## src/rtl/prog_cntr_seq_ctrl.sv

```systemverilog
// Fetch-stage PC-mux sequencer with a circular return-address stack.
// Optional feature macro RAS_ERR_TRAP_EN: RAS overflow/underflow selects the TRAP mux input (code 5).
module prog_cntr_seq_ctrl #(
    parameter int                ADDR_W       = 14,
    parameter int                RAS_DEPTH    = 8,
    parameter int                FLUSH_CYCLES = 1,
    parameter logic [ADDR_W-1:0] TRAP_VEC     = 14'h0004
) (
    input  logic              clock,
    input  logic              reset,
    input  logic [ADDR_W-1:0] prog_cntr,
    input  logic              stall,
    input  logic              branch_taken,
    input  logic              call,
    input  logic              ret,
    output logic [2:0]        sel_signals,
    output logic [ADDR_W-1:0] ret_addr,
    output logic              flush,
    output logic              ras_overflow,
    output logic              ras_underflow,
    output logic              illegal_ctrl
);

    localparam int               PTR_W   = $clog2(RAS_DEPTH);
    localparam logic [PTR_W:0]   DEPTH_C = (PTR_W + 1)'(RAS_DEPTH);
    localparam logic [2:0]       FLUSH_C = 3'(FLUSH_CYCLES);

    localparam logic [2:0] SEL_NEXT   = 3'd0;
    localparam logic [2:0] SEL_BRANCH = 3'd1;
    localparam logic [2:0] SEL_RET    = 3'd2;
    localparam logic [2:0] SEL_HOLD   = 3'd3;
    localparam logic [2:0] SEL_RSTVEC = 3'd4;
    localparam logic [2:0] SEL_TRAP   = 3'd5;

    typedef enum logic [1:0] {
        ST_BOOT  = 2'd0,
        ST_RUN   = 2'd1,
        ST_FLUSH = 2'd2
    } state_t;

    state_t            state_r, state_nxt_s;
    logic [2:0]        fcnt_r, fcnt_nxt_s;
    logic [ADDR_W-1:0] ras_r [RAS_DEPTH];
    logic [PTR_W-1:0]  ptr_r;
    logic [PTR_W-1:0]  top_idx_s;
    logic [PTR_W:0]    cnt_r;
    logic              empty_s, full_s;
    logic              push_s, pop_s, illegal_s;

    // The trap vector lives in the external mux; an out-of-range setup leaves this marker block.
    generate
        if ((RAS_DEPTH < 2) || ((RAS_DEPTH & (RAS_DEPTH - 1)) != 0) ||
            (FLUSH_CYCLES < 1) || (FLUSH_CYCLES > 7) || ($bits(TRAP_VEC) != ADDR_W)) begin : g_illegal_config
        end
    endgenerate

    assign empty_s   = (cnt_r == '0);
    assign full_s    = (cnt_r == DEPTH_C);
    assign top_idx_s = ptr_r - {{(PTR_W-1){1'b0}}, 1'b1};
    assign ret_addr  = empty_s ? {ADDR_W{1'b0}} : ras_r[top_idx_s];

    // Next-state, mux select, flush and stack-request decode.
    always_comb begin
        state_nxt_s = state_r;
        fcnt_nxt_s  = fcnt_r;
        sel_signals = SEL_NEXT;
        flush       = 1'b0;
        push_s      = 1'b0;
        pop_s       = 1'b0;
        illegal_s   = 1'b0;
        case (state_r)
            ST_BOOT: begin
                sel_signals = SEL_RSTVEC;
                state_nxt_s = ST_RUN;
            end
            ST_RUN: begin
                if (stall) begin
                    sel_signals = SEL_HOLD;
                end else if (ret) begin
`ifdef RAS_ERR_TRAP_EN
                    sel_signals = empty_s ? SEL_TRAP : SEL_RET;
`else
                    sel_signals = SEL_RET;
`endif
                    pop_s       = 1'b1;
                    illegal_s   = call | branch_taken;
                    fcnt_nxt_s  = FLUSH_C;
                    state_nxt_s = ST_FLUSH;
                end else if (call) begin
`ifdef RAS_ERR_TRAP_EN
                    sel_signals = full_s ? SEL_TRAP : SEL_BRANCH;
`else
                    sel_signals = SEL_BRANCH;
`endif
                    push_s      = 1'b1;
                    illegal_s   = branch_taken;
                    fcnt_nxt_s  = FLUSH_C;
                    state_nxt_s = ST_FLUSH;
                end else if (branch_taken) begin
                    sel_signals = SEL_BRANCH;
                    fcnt_nxt_s  = FLUSH_C;
                    state_nxt_s = ST_FLUSH;
                end else begin
                    sel_signals = SEL_NEXT;
                end
            end
            ST_FLUSH: begin
                flush = 1'b1;
                if (stall) begin
                    sel_signals = SEL_HOLD;
                end else if (fcnt_r <= 3'd1) begin
                    state_nxt_s = ST_RUN;
                end else begin
                    fcnt_nxt_s = fcnt_r - 3'd1;
                end
            end
            default: begin
                sel_signals = SEL_RSTVEC;
                state_nxt_s = ST_BOOT;
            end
        endcase
    end

    // Sequencer state and flush counter.
    always_ff @(posedge clock or posedge reset) begin
        if (reset) begin
            state_r <= ST_BOOT;
            fcnt_r  <= 3'd0;
        end else begin
            state_r <= state_nxt_s;
            fcnt_r  <= fcnt_nxt_s;
        end
    end

    // Return-address stack; a push when full reuses the oldest slot because the pointer wraps onto it.
    always_ff @(posedge clock or posedge reset) begin
        if (reset) begin
            for (int i = 0; i < RAS_DEPTH; i++) begin
                ras_r[i] <= {ADDR_W{1'b0}};
            end
            ptr_r <= {PTR_W{1'b0}};
            cnt_r <= {(PTR_W+1){1'b0}};
        end else if (push_s) begin
            ras_r[ptr_r] <= prog_cntr + {{(ADDR_W-1){1'b0}}, 1'b1};
            ptr_r        <= ptr_r + {{(PTR_W-1){1'b0}}, 1'b1};
            cnt_r        <= full_s ? cnt_r : cnt_r + {{PTR_W{1'b0}}, 1'b1};
        end else if (pop_s && !empty_s) begin
            ptr_r <= top_idx_s;
            cnt_r <= cnt_r - {{PTR_W{1'b0}}, 1'b1};
        end
    end

    // Sticky error flags, cleared only by reset.
    always_ff @(posedge clock or posedge reset) begin
        if (reset) begin
            ras_overflow  <= 1'b0;
            ras_underflow <= 1'b0;
            illegal_ctrl  <= 1'b0;
        end else begin
            ras_overflow  <= ras_overflow  | (push_s & full_s);
            ras_underflow <= ras_underflow | (pop_s & empty_s);
            illegal_ctrl  <= illegal_ctrl  | illegal_s;
        end
    end

endmodule
```

## config.mk

```make
export PLATFORM = asap7
export DESIGN_NAME = prog_cntr_seq_ctrl
export DESIGN_NICKNAME = d
export VERILOG_FILES = /design/src/rtl/prog_cntr_seq_ctrl.sv
export SDC_FILE = /design/constraint.sdc
export NUM_CORES = 1
export LEC_CHECK = 0
export BUFFER_PORTS_ARGS = -buffer_cell BUFx2_ASAP7_75t_R
export CAP_MARGIN = 20
export CORE_MARGIN = 2
export CORE_UTILIZATION = 56
export CORNER = TC
export DETAILED_ROUTE_END_ITERATION = 10
export GPL_TIMING_DRIVEN = 0
export PLACE_DENSITY = 0.76
export SLEW_MARGIN = 20
export SYNTH_ARGS = -nofsm -noshare
export SYNTH_HDL_FRONTEND = slang
export SYNTH_SLANG_ARGS = --single-unit
```

## constraint.sdc

```tcl
# times in ps, capacitances in fF
create_clock -name clock -period 420 [get_ports clock]
set_input_delay 105 -clock clock [delete_from_list [all_inputs] [get_ports clock]]
set_output_delay 105 -clock clock [all_outputs]
set_load 3 [all_outputs]
```

== After elaboration in Yosys (flattened, before gate mapping) ==
Index checks and enable logic that the tools add are counted.
Word-level totals
  logic and storage cells: 96
  output and inout bits: 21
  bits of input ports: 20
  register bits after elaboration: 127
Operators by class
  $add $sub $neg: 6
  equality and inequality tests: 9
  order comparisons: 4
  multiplexer cells: 44
  reductions and logical operators: 10
  bitwise operators: 8
Operators with widths (number)
  $bwmux W112: 1
  $mux W14: 4
  $bmux W14 S3: 1
  $demux W14 S3: 1
  $mux W3: 8
  $mux W2: 9
  $add A14 B1 Y14 const B: 1
  $mux W1: 14
  $mux W4: 3
  $pmux W3 S2: 2
  $ne A2 B2 Y1 const B: 5
  $ge A4 B4 Y1 const B: 2
  $not A3 Y4: 2
  $pmux W2 S3: 1
  $sub A3 B1 Y3 const B: 2
  $reduce_and A5 Y1: 1
  $add A4 B1 Y4 const B: 1
  $eq A4 B4 Y1 const B: 1
  $logic_not A4 Y1: 1
  $lt A4 B1 Y1 const B: 1
  $ne A4 B4 Y1 const B: 1
  $or A1 B1 Y1: 4
  $reduce_and A4 Y1: 1
  $reduce_bool A2 Y1: 2
  10 further kinds: 12

== Longest topological paths before layout ==
Gate-level depths: netlist of run 1.
  depth after elaboration: 6
  mapped depth: 8
  mapped depth without buffers: 7

== Worst setup path before layout of run 1 ==
Ideal clock, no wire load.
  path type: register to output
  start: reg ptr_r[0]
  end: out ret_addr[10]
  required time: 315.0 ps
  setup slack: 67.2 ps
  data arrival time: 247.8 ps
  buffers on the path: 2
  stages on the path, launching flop included: 7
  cells stage by stage: DFFASRHQNx1 BUFx2 NAND2x1 XNOR2x2 BUFx2 OR3x1 AND3x1
On the way
  longest elaborated chain between the ends: 6
Ends and longest elaborated chain
  start: declaration: RTL line 44  | logic [PTR_W-1:0] ptr_r;
  start signal: assignment: RTL line 141  | ptr_r <= {PTR_W{1'b0}};
  start signal: assignment: RTL line 145  | ptr_r <= ptr_r + {{(PTR_W-1){1'b0}}, 1'b1};
  start signal: assignment: RTL line 148  | ptr_r <= top_idx_s;
  $sub A3 B1 Y3: RTL line 59  | assign top_idx_s = ptr_r - {{(PTR_W-1){1'b0}}, 1'b1};
  $not A3 Y4 (implied by the code): RTL line 60  | assign ret_addr = empty_s ? {ADDR_W{1'b0}} : ras_r[top_idx_s];
  $bmux W14 S3: RTL line 60
  $mux W14 (implied by the code) (2 in a row): RTL line 60
  $mux W14: RTL line 60
  end: declaration: RTL line 17  | output logic [ADDR_W-1:0] ret_addr,
Every way passes these cells. The select of a mux whose other input is x is not followed.

== Final worst setup path of run 1 ==
  start: reg ptr_r[1]
  end: out ret_addr[8]
Same word-level chain as after synthesis.

==> results of run 1 <==
## routing by layer
metal | track usage, % | routed length [um] | vias to the layer above
M1 | - | - | 2727
M2 | 21.7 | 860 | 4321
M3 | 18.5 | 1190 | 591
M4 | 3.18 | 333 | 31
M5 | 1.39 | 24 | 0
M6 | 0 | 0 | 0
M7 | 0 | 0 | -
## what timing repair did
action | in CTS | in global routing
endpoints found under the setup margin | 14 | 14
gates resized for setup | 39 | 2
setup buffers | 3 | 0
gates cloned | 2 | 0
pin swaps | 5 | 2
## final timing paths
| check | endpoint | cells past startpoint | start |
|---|---|---|---|
| max | ret_addr[8] | 7 | ptr_r[1] |
| min | ras_r[63] | 2 | reset |
| max reg2reg | ras_r[19] | 7 | state_r[1] |
| min reg2reg | fcnt_r[2] | 1 | fcnt_r[2] |
| max in group asynchronous | ras_r[16] | 3 | reset |
| min in group clock | fcnt_r[2] | 1 | fcnt_r[2] |
## logic make-up after synthesis
family,share of synthesized area (%)
AND/OR/NAND/NOR,21.1
flip-flops,45.9
XOR/XNOR,3.08
AO/OA/AOI/OAI,21.9
buffers and inverters,7.75
other,0.0417
adder cells (fa/ha/maj),0.319
## flip-flops by register name, summed over array words and instances (netlist names)
signal	count
cnt_r	4
fcnt_r	3
illegal_ctrl	1
state_r	2
ptr_r	3
ras_overflow	1
ras_r	112
ras_underflow	1
## per-stage QoR
step / utilization (%) / cells / hold WS, ps / TNS, ps
after floorplan: - / 865 / 53.9 / 0
after global placement: 63.3 / 1005 / 55.8 / 0
after detailed placement: 63.8 / 1007 / 57.8 / 0
after CTS: 67.3 / 1044 / 32.4 / -462
after global routing: 67.3 / 1044 / 29.2 / -611
final: 67.3 / 1044 / 31.8 / -493
## cell usage in the layout (no fill, tap or decap), drive strengths merged, types with 2 or more instances in the layout
| cell type | instances |
|---|---|
| AND2 | 5 |
| AND3 | 24 |
| AND4 | 7 |
| AND5 | 2 |
| AO21 | 34 |
| AOI21 | 2 |
| BUF | 116 |
| DFFASRHQN | 127 |
| INV | 90 |
| NAND2 | 152 |
| NOR2 | 5 |
| OA21 | 119 |
| OA211 | 57 |
| OAI21 | 5 |
| OR2 | 5 |
| OR3 | 34 |
| OR4 | 7 |
| TIEHI | 127 |
| XNOR2 | 8 |
| XOR2 | 12 |
## report_power, final
group	internal (W)	switching (W)	leakage, nW
Sequential	0.000571	0.000107	24.0
Clock	0.000204	0.000168	7.23
Combinational	0.000596	0.000529	63.6
Total	0.00137	0.000804	94.9
## layout make-up
type	count	area (sq um)	share of cell area (%)
multi-input combinational	484	48.7	39.4
sequential	127	48.1	38.9
tie	127	5.55	4.49
buffer	50	5.51	4.46
timing repair buffer	47	4.33	3.50
clock buffer	19	3.78	3.05
inverter	77	3.48	2.82
tap	100	2.92	2.36
clock inverter	13	1.28	1.04
## worst register-to-register path, stage by stage, from the launching register on
cell	delay, ps
DFFASRHQNx1	77
INVx3	24
OR4x1	55
OR4x1	49
BUFx6f	27
BUFx12f	28
NAND2x1	12
OA21x2	23
==> results.yml, run 1 <==
run_status:
  status: "finished with violations"
  violations: "setup timing"
yosys:
  yosysMostFrequentCell: "NAND2x1"
  yosys_warnings: 1
  synth_top_cell_by_area: "DFFASRHQNx1"
  syn_inst: 739
  synthFlopType: "DFFASRHQNx1"
  async_reset_ff_share_pct: 100
  synth_area_leaders: "DFFASRHQNx1 46%, NAND2x1 12%, OA21x2 12%"
  seq_area_frac_synth_pct: 45.9
  synth-seq-cells: 127
  syn_avg_cell_area_sq_um: 0.142
  syn_area_sq_um: 105
  synth.top_cell.area_share_pct: 45.9
  netlist_top_cells_count: "149 x NAND2x1, 127 x DFFASRHQNx1, 119 x OA21x2, 74 x INVx1, 57 x OA211x2"
  ys_types: 38
clock_network:
  path_clk_slew_ps: 16
  cts-buffers-inserted: 17
  root_buffer: "BUFx4"
  cts_tree: "done"
  clock_latency_ps: 84
  cts_sinks: 127
  cts_buffer_depth: 2
  cts_hold_buf: 0
  htree_levels: 4
finish:
  fillers: 937
  antenna_cells: 0
  final_area_sq_um: 124
  layout-drive-gt1-share_pct: 36.5
  syn2layout_area_growth_pct: 17.9
  nets: 952
timing:
  slew_headroom_pct: 70.0
  setup_violations: 14
  worst_slew_pin_slew_ps: 96.1
  final_max_slew_viol_count: 0
  rsz0062_at_grt: "true"
  min_period_ps: 460
  fin_worst_skew_ps: 4.80
  fmax_ghz: 2.18
  finalCritPeriodShare_pct: 109
  hold_violations: 0
  layout_setup_ws_ps: -39.6
floorplan:
  initial_core_util_pct: 57.1
  pin_count: 41
  die_height_um: 17.7
  die_w_um: 17.7
  die_area_sq_um: 313
  coreArea_sq_um: 184
  rows: 50
routing:
  drt_first_pass_iters: 4
  ant_nets: 0
  wl_um: 2410
  viasPerCell: 7.35
  post_drt_wl_per_cell_um: 2.31
  route.detailed.drc: 0
  num_vias: 7670
  drt_iter0_drc: 263
worst_setup_path:
  end_kind: "output pin"
  critical_path.top_delay_family: "buffers and inverters"
  crit_arrival_ps: 355
  critPathBufInv: 4
  worstSetupStartpointType: "register"
  critPathKind: "reg -> out"
  crit_slowest_cell: "DFFASRHQNx1"
  crit_path_max_fanout: 10
  cpPeakStageDelay_ps: 69
  crit_top_cell: "BUFx6f"
  crit_chain: "BUFx6f -> BUFx6f -> BUFx6f -> OA211x2 -> OR3x1 -> AND3x1 -> BUFx2"
  ff2ff_setup_slack_ps: 107
  required_ps: 315
pwr:
  p_leak_nw: 94.9
  peakVddDrop_mv: 4.36
  total_power_w: 0.00217
  p_per_area_nw_per_um2: 17600
global_route:
  grt_max_degree: 51
  grt_pass1_vias: 6913
  grt_pass1_wl_um: 3740
  gr-total-overflow: 0
  track_usage_pct: 9.20
placement:
  hpwl_um: 1730
  place_ws_ps: 12.8
  dpl_cell_area_sq_um: 117
  place_congestion: 0.604
  numPortBuffers: 40
hold_path:
  hp-class: "in -> async"
run:
  drv_cap: 0
No activity file was read; power rests on OpenSTA's default activity.
==> run 2, diff against run 1 <==
--- a/config.mk
+++ b/config.mk
@@ -5,6 +5,7 @@
 export SDC_FILE = /design/constraint.sdc
 export NUM_CORES = 1
 export LEC_CHECK = 0
+export ABC_AREA = 1
 export BUFFER_PORTS_ARGS = -buffer_cell BUFx2_ASAP7_75t_R
 export CAP_MARGIN = 20
 export CORE_MARGIN = 2
@@ -13,6 +14,7 @@
 export DETAILED_ROUTE_END_ITERATION = 10
 export GPL_TIMING_DRIVEN = 0
 export PLACE_DENSITY = 0.76
+export SETUP_SLACK_MARGIN = 30.0
 export SLEW_MARGIN = 20
 export SYNTH_ARGS = -nofsm -noshare
 export SYNTH_HDL_FRONTEND = slang
==> run 2 against run 1 <==
The run still ends with setup timing unresolved. Register-to-register slack lost 7 ps. Power up 8.1%. Flip-flop and latch count stayed put. Highest routed layer unchanged.
==> results.yml, run 2 <==
finish:
  syn2layout_area_growth_pct: 21.1
  final_area_sq_um: 126
  layout_common_cells: "127 x DFFASRHQNx1, 127 x TIEHIx1, 98 x OR3x1, 91 x AO21x1, 90 x NOR2x1"
  largest_reg_flops: 112
  fin_cells: 1051
  top_register: "ras_r"
  largestRegisters: "ras_r x112, cnt_r x4"
  nets: 961
  layout-drive-gt1-share_pct: 25.5
  antenna_cells: 0
yosys:
  synth_top_cell_by_area: "DFFASRHQNx1"
  netlist_top_cells_count: "127 x DFFASRHQNx1, 98 x OR3x1, 93 x NOR2x1, 91 x AO21x1, 56 x INVx1"
  synthFlopType: "DFFASRHQNx1"
  synth.top_cell.area_share_pct: 46.4
  seq_area_frac_synth_pct: 46.4
  yosys_warnings: 1
  syn_area_sq_um: 104
  syn_avg_cell_area_sq_um: 0.143
  syn_inst: 726
  yosysMostFrequentCell: "DFFASRHQNx1"
  async_reset_ff_share_pct: 100
  synth_area_leaders: "DFFASRHQNx1 46%, OR3x1 8.3%, NOR2x1 7.8%"
  ys_types: 40
  synth-seq-cells: 127
worst_setup_path:
  worstSetupStartpointType: "register"
  crit_path_max_fanout: 8
  critPathKind: "reg -> out"
  end_kind: "output pin"
  regToRegStartpoint: "state_r[0]"
  cp.depth: 8
  critPathBufInv: 4
  ff2ff_path_depth: 9
  required_ps: 315
  ff2ff_setup_slack_ps: 100
  crit_chain: "BUFx3 -> AND2x4 -> XOR2x2 -> INVx3 -> BUFx6f -> AO21x1 -> AOI21x1 -> BUFx3"
  crit_slowest_cell: "DFFASRHQNx1"
  critical_path.startpoint: "ptr_r[1]"
  crit_top_cell: "BUFx3"
  r2r-end: "ras_r[58]"
  cpPeakStageDelay_ps: 70
  crit_arrival_ps: 347
  critical_path.top_delay_family: "buffers and inverters"
routing:
  wl_um: 2470
  post_drt_wl_per_cell_um: 2.35
  drt_first_pass_iters: 4
  route.detailed.drc: 0
  viasPerCell: 7.34
  wl_m3_um: 1230
  num_vias: 7718
  ant_nets: 0
  drt-m2-wl_um: 825
  dr_wl_m4_um: 381
  drt_iter0_drc: 157
global_route:
  grt_pass1_wl_um: 3770
  grt-busiest-layer: "M2"
  grt_pass1_vias: 6970
  track_usage_pct: 9.74
  gr-usage-m4_pct: 3.46
  grt_use_m2_pct: 22.6
  gr-usage-m3_pct: 19.7
  gr-total-overflow: 0
  grt_max_degree: 46
floorplan:
  rows: 49
  coreArea_sq_um: 179
  die_height_um: 17.6
  die_area_sq_um: 310
  initial_core_util_pct: 58.0
  die_w_um: 17.6
  pin_count: 41
placement:
  hpwl_um: 1760
  dpl_cell_area_sq_um: 116
  dp.cells: 992
  numPortBuffers: 40
  place_congestion: 0.589
  place_ws_ps: 4.54
clock_network:
  htree_levels: 4
  root_buffer: "BUFx4"
  clock_latency_ps: 84
  cts-buffers-inserted: 17
  cts_sinks: 127
  path_clk_slew_ps: 15
  cts_tree: "done"
  cts_buffer_depth: 2
run_status:
  status: "finished with violations"
  violations: "setup timing"
timing:
  fin_worst_skew_ps: 5.64
  finalCritPeriodShare_pct: 108
  worst_slew_pin_slew_ps: 121
  slew_headroom_pct: 62.1
  final_max_slew_viol_count: 0
  layout_setup_ws_ps: -31.8
  min_period_ps: 452
  setup_violations: 14
  rsz0062_at_grt: "true"
  hold_violations: 0
  fmax_ghz: 2.21
pwr:
  peakVddDrop_mv: 6.30
  p_leak_nw: 93.8
  p_per_area_nw_per_um2: 18700
hold_path:
  hp-class: "in -> async"
run:
  drv_cap: 0
==> run 2: changes by cell type in the layout (fill, tap and decap cells not counted), sizes merged, moves of 16 or more <==
cell and change:
AO21 +63, AND4 +16, INV -19, AND2 +39
OR3 +65, BUF +20, OA211 -55, NOR2 +92
AOI21 +49, AND3 -17, NAND2 -127, OA21 -117
==> run 2: logic make-up (layout without fill, tap and decap cells) <==
logic type / count (synthesis) / count (layout) / share of synthesized area (%)
buf+inv: 106 / 207 / 6.74
fa+ha+maj: 2 / 2 / 0.323
simple gates: 302 / 302 / 26.8
other cells: 1 / 127 / 0.0422
flops: 127 / 127 / 46.4
xor+xnor: 17 / 17 / 2.63
compound gates: 171 / 171 / 17.1
==> run 2: per-layer routing <==
metal,part of all wire [%],up-vias
M1,-,2729
M2,33,4279
M6,0,0
M4,15,42
M7,0,-
M5,1.6,0
M3,50,668
==> run 2: area by class of cell <==
| class | instances | area [sq um] |
|---|---|---|
| clock buffers | 25 | 4.62 |
| tie cells | 127 | 5.55 |
| multi-input cells | 492 | 48.8 |
| inverters | 64 | 3.25 |
| fillers | 858 | 53.1 |
| clock inverters | 7 | 0.583 |
| repair buffers | 69 | 6.63 |
| well taps | 98 | 2.86 |
| plain buffers | 42 | 5.07 |
| flip-flops and latches | 127 | 48.1 |
==> run 2: metrics by stage <==
stage	util, %	hold WS (ps)	total power (W)	setup TNS (ps)
global placement	64.4	55.8	0.00178	0
finish	70.3	35.3	0.00235	-364
detailed placement	64.9	55.8	0.00180	0
global route	70.3	33.9	0.00241	-494
CTS	69.6	38.1	0.00230	-356
floorplan	-	53.9	0.00158	0
==> run 2: report_power, final <==
group	leakage, nW	internal [W]	total, W	switching, W
logic	61.9	0.000643	0.00128	0.000642
registers	24.6	0.000584	0.000690	0.000106
clock network	7.40	0.000229	0.000376	0.000146
total	93.8	0.00146	0.00235	0.000894
==> run 2: worst max path at each step <==
stage,endpoint
floorplan,ret_addr[11]
global placement,ret_addr[9]
detailed placement,ret_addr[9]
CTS,ret_addr[12]
global route,ret_addr[9]
finish,ret_addr[9]
==> run 2: repair_timing <==
item,4_1_cts,5_1_grt
pin swaps,21,10
cloned,2,0
setup buffers,19,6
hold buffers,0,0
resized for setup,59,19
endpoints found under the setup margin,16,16
==> run 3, diff against run 2 <==
--- a/config.mk
+++ b/config.mk
@@ -6,6 +6,7 @@
 export NUM_CORES = 1
 export LEC_CHECK = 0
 export ABC_AREA = 1
+export ABC_CLOCK_PERIOD_IN_PS = 420
 export BUFFER_PORTS_ARGS = -buffer_cell BUFx2_ASAP7_75t_R
 export CAP_MARGIN = 20
 export CORE_MARGIN = 2
@@ -13,7 +14,7 @@
 export CORNER = TC
 export DETAILED_ROUTE_END_ITERATION = 10
 export GPL_TIMING_DRIVEN = 0
-export PLACE_DENSITY = 0.76
+export PLACE_DENSITY = 0.84
 export SETUP_SLACK_MARGIN = 30.0
 export SLEW_MARGIN = 20
 export SYNTH_ARGS = -nofsm -noshare
==> run 3 against run 2 <==
Final cell count decreased by 1.0%. Flip-flop and latch count stayed put. Highest routed layer unchanged. Via count is 1.5% lower. Register-to-register slack worse by 25 ps. Cell area is 1.0% lower. Largest power group unchanged. Setup slack lost 3.6 ps. Non-clock buffer count down 11. Critical endpoint unchanged. Fmax fell by 0.79%. Global-route usage is 0.47 points lower. The flow still finishes with violations (setup timing).
==> results.yml, run 3 (same netlist as run 2, synthesis figures left out) <==
run_status:
  status: "finished with violations"
  violations: "setup timing"
worst_setup_path:
  worstSetupStartpointType: "register"
  cpPeakStageDelay_ps: 76
  critPathBufInv: 3
  required_ps: 315
  critical_path.top_delay_family: "flip-flops"
  crit_slowest_cell: "DFFASRHQNx1"
  end_kind: "output pin"
  crit_arrival_ps: 350
  critPathKind: "reg -> out"
  crit_chain: "AND2x4 -> XOR2x2 -> INVx3 -> BUFx6f -> AO21x1 -> AOI21x1 -> BUFx3"
  crit_path_max_fanout: 10
finish:
  syn2layout_area_growth_pct: 19.8
  antenna_cells: 0
  final_area_sq_um: 124
  layout-drive-gt1-share_pct: 24.2
  fin_cells: 1040
  fillers: 895
  largest_reg_flops: 112
  nets: 950
  multiInputGateArea_sq_um: 48.7
  layout_common_cells: "127 x DFFASRHQNx1, 127 x TIEHIx1, 98 x OR3x1, 92 x NOR2x1, 91 x AO21x1"
  ff_latch_area_sq_um: 48.1
  largestRegisters: "ras_r x112, cnt_r x4"
  top_register: "ras_r"
  final_core_util_pct: 69.6
clock_network:
  cts-buffers-inserted: 17
  cts_sinks: 127
  cts_tree: "done"
  htree_levels: 4
  cts_buffer_depth: 2
  root_buffer: "BUFx4"
  clock_latency_ps: 83
  cts_hold_buf: 0
  path_clk_slew_ps: 14
timing:
  min_period_ps: 455
  slew_headroom_pct: 62.1
  worst_slew_pin_slew_ps: 121
  final_max_slew_viol_count: 0
  fmax_ghz: 2.20
  setup_violations: 14
  hold_violations: 0
  fin_worst_skew_ps: 4.51
  rsz0062_at_grt: "true"
  layout_setup_ws_ps: -35.4
  finalCritPeriodShare_pct: 108
global_route:
  grt_max_degree: 46
  track_usage_pct: 9.27
  gr-total-overflow: 0
  grt_pass1_wl_um: 3600
  grt_pass1_vias: 6738
routing:
  dr_wl_m4_um: 373
  drt-m2-wl_um: 784
  route.detailed.drc: 0
  wl_um: 2330
  viasPerCell: 7.31
  post_drt_wl_per_cell_um: 2.24
  drt_iter0_drc: 193
  num_vias: 7603
  wl_m3_um: 1150
  drt_first_pass_iters: 3
  ant_nets: 0
run:
  drv_cap: 0
floorplan:
  initial_core_util_pct: 58.0
  die_height_um: 17.6
  rows: 49
  coreArea_sq_um: 179
  pin_count: 41
  die_w_um: 17.6
  die_area_sq_um: 310
pwr:
  p_per_area_nw_per_um2: 18600
  peakVddDrop_mv: 5.86
  total_power_w: 0.00231
  p_leak_nw: 92.2
placement:
  hpwl_um: 1660
  dpl_cell_area_sq_um: 116
  numPortBuffers: 40
  dp.cells: 992
  place_congestion: 0.585
hold_path:
  hp-class: "in -> async"
## run 3: layout make-up
class	count	share of cell area, %
sequential	127	38.8
multi-input combinational	492	39.2
inverter	64	2.57
timing repair buffer	58	4.45
clock buffer	27	4.15
clock inverter	5	0.352
tie	127	4.47
buffer	42	3.78
tap	98	2.30
## run 3: final timing paths
kind / from / to / slack [ps] / cells after the start
worst max-delay path: ptr_r[1] / ret_addr[9] / -35 / 7
worst min-delay path: reset / ras_r[96] / 38 / 2
worst max register to register: state_r[0] / ras_r[101] / 75 / 10
worst min register to register: ras_overflow / ras_overflow / 56 / 1
max in group asynchronous: reset / ras_r[44] / 229 / 4
min in group clock: ras_overflow / ras_overflow / 56 / 1
## run 3: repair_timing
| action | 4_1_cts | 5_1_grt |
|---|---|---|
| gates resized for setup | 54 | 6 |
| pin swaps | 23 | 7 |
| endpoints found under the setup margin | 16 | 16 |
| setup buffers | 14 | 1 |
| endpoints found under the hold margin | 0 | 0 |
| cloned | 1 | 0 |
## run 3: power by group
part / internal [W] / leakage (nW) / switching, W
Sequential: 0.000584 / 24.6 / 0.000107
Clock: 0.000255 / 8.10 / 0.000147
Combinational: 0.000598 / 59.5 / 0.000616
## run 3: metal layers
layer / GRT usage, % / share of wire (%)
M3: 18.7 / 49
M6: 0 / 0
M7: 0 / 0
M5: 1.50 / 1.2
M4: 3.01 / 16
M2: 22.0 / 34
## run 3: stage by stage
stage          setup WS, ps  hold slack [ps]  TNS, ps
2_1_floorplan          58.2             53.9        0
3_3_place_gp           1.91             56.2        0
3_5_place_dp           3.77             56.1        0
4_1_cts               -31.2             40.0     -388
5_1_grt               -43.7             35.9     -566
6_report              -35.4             37.6     -428
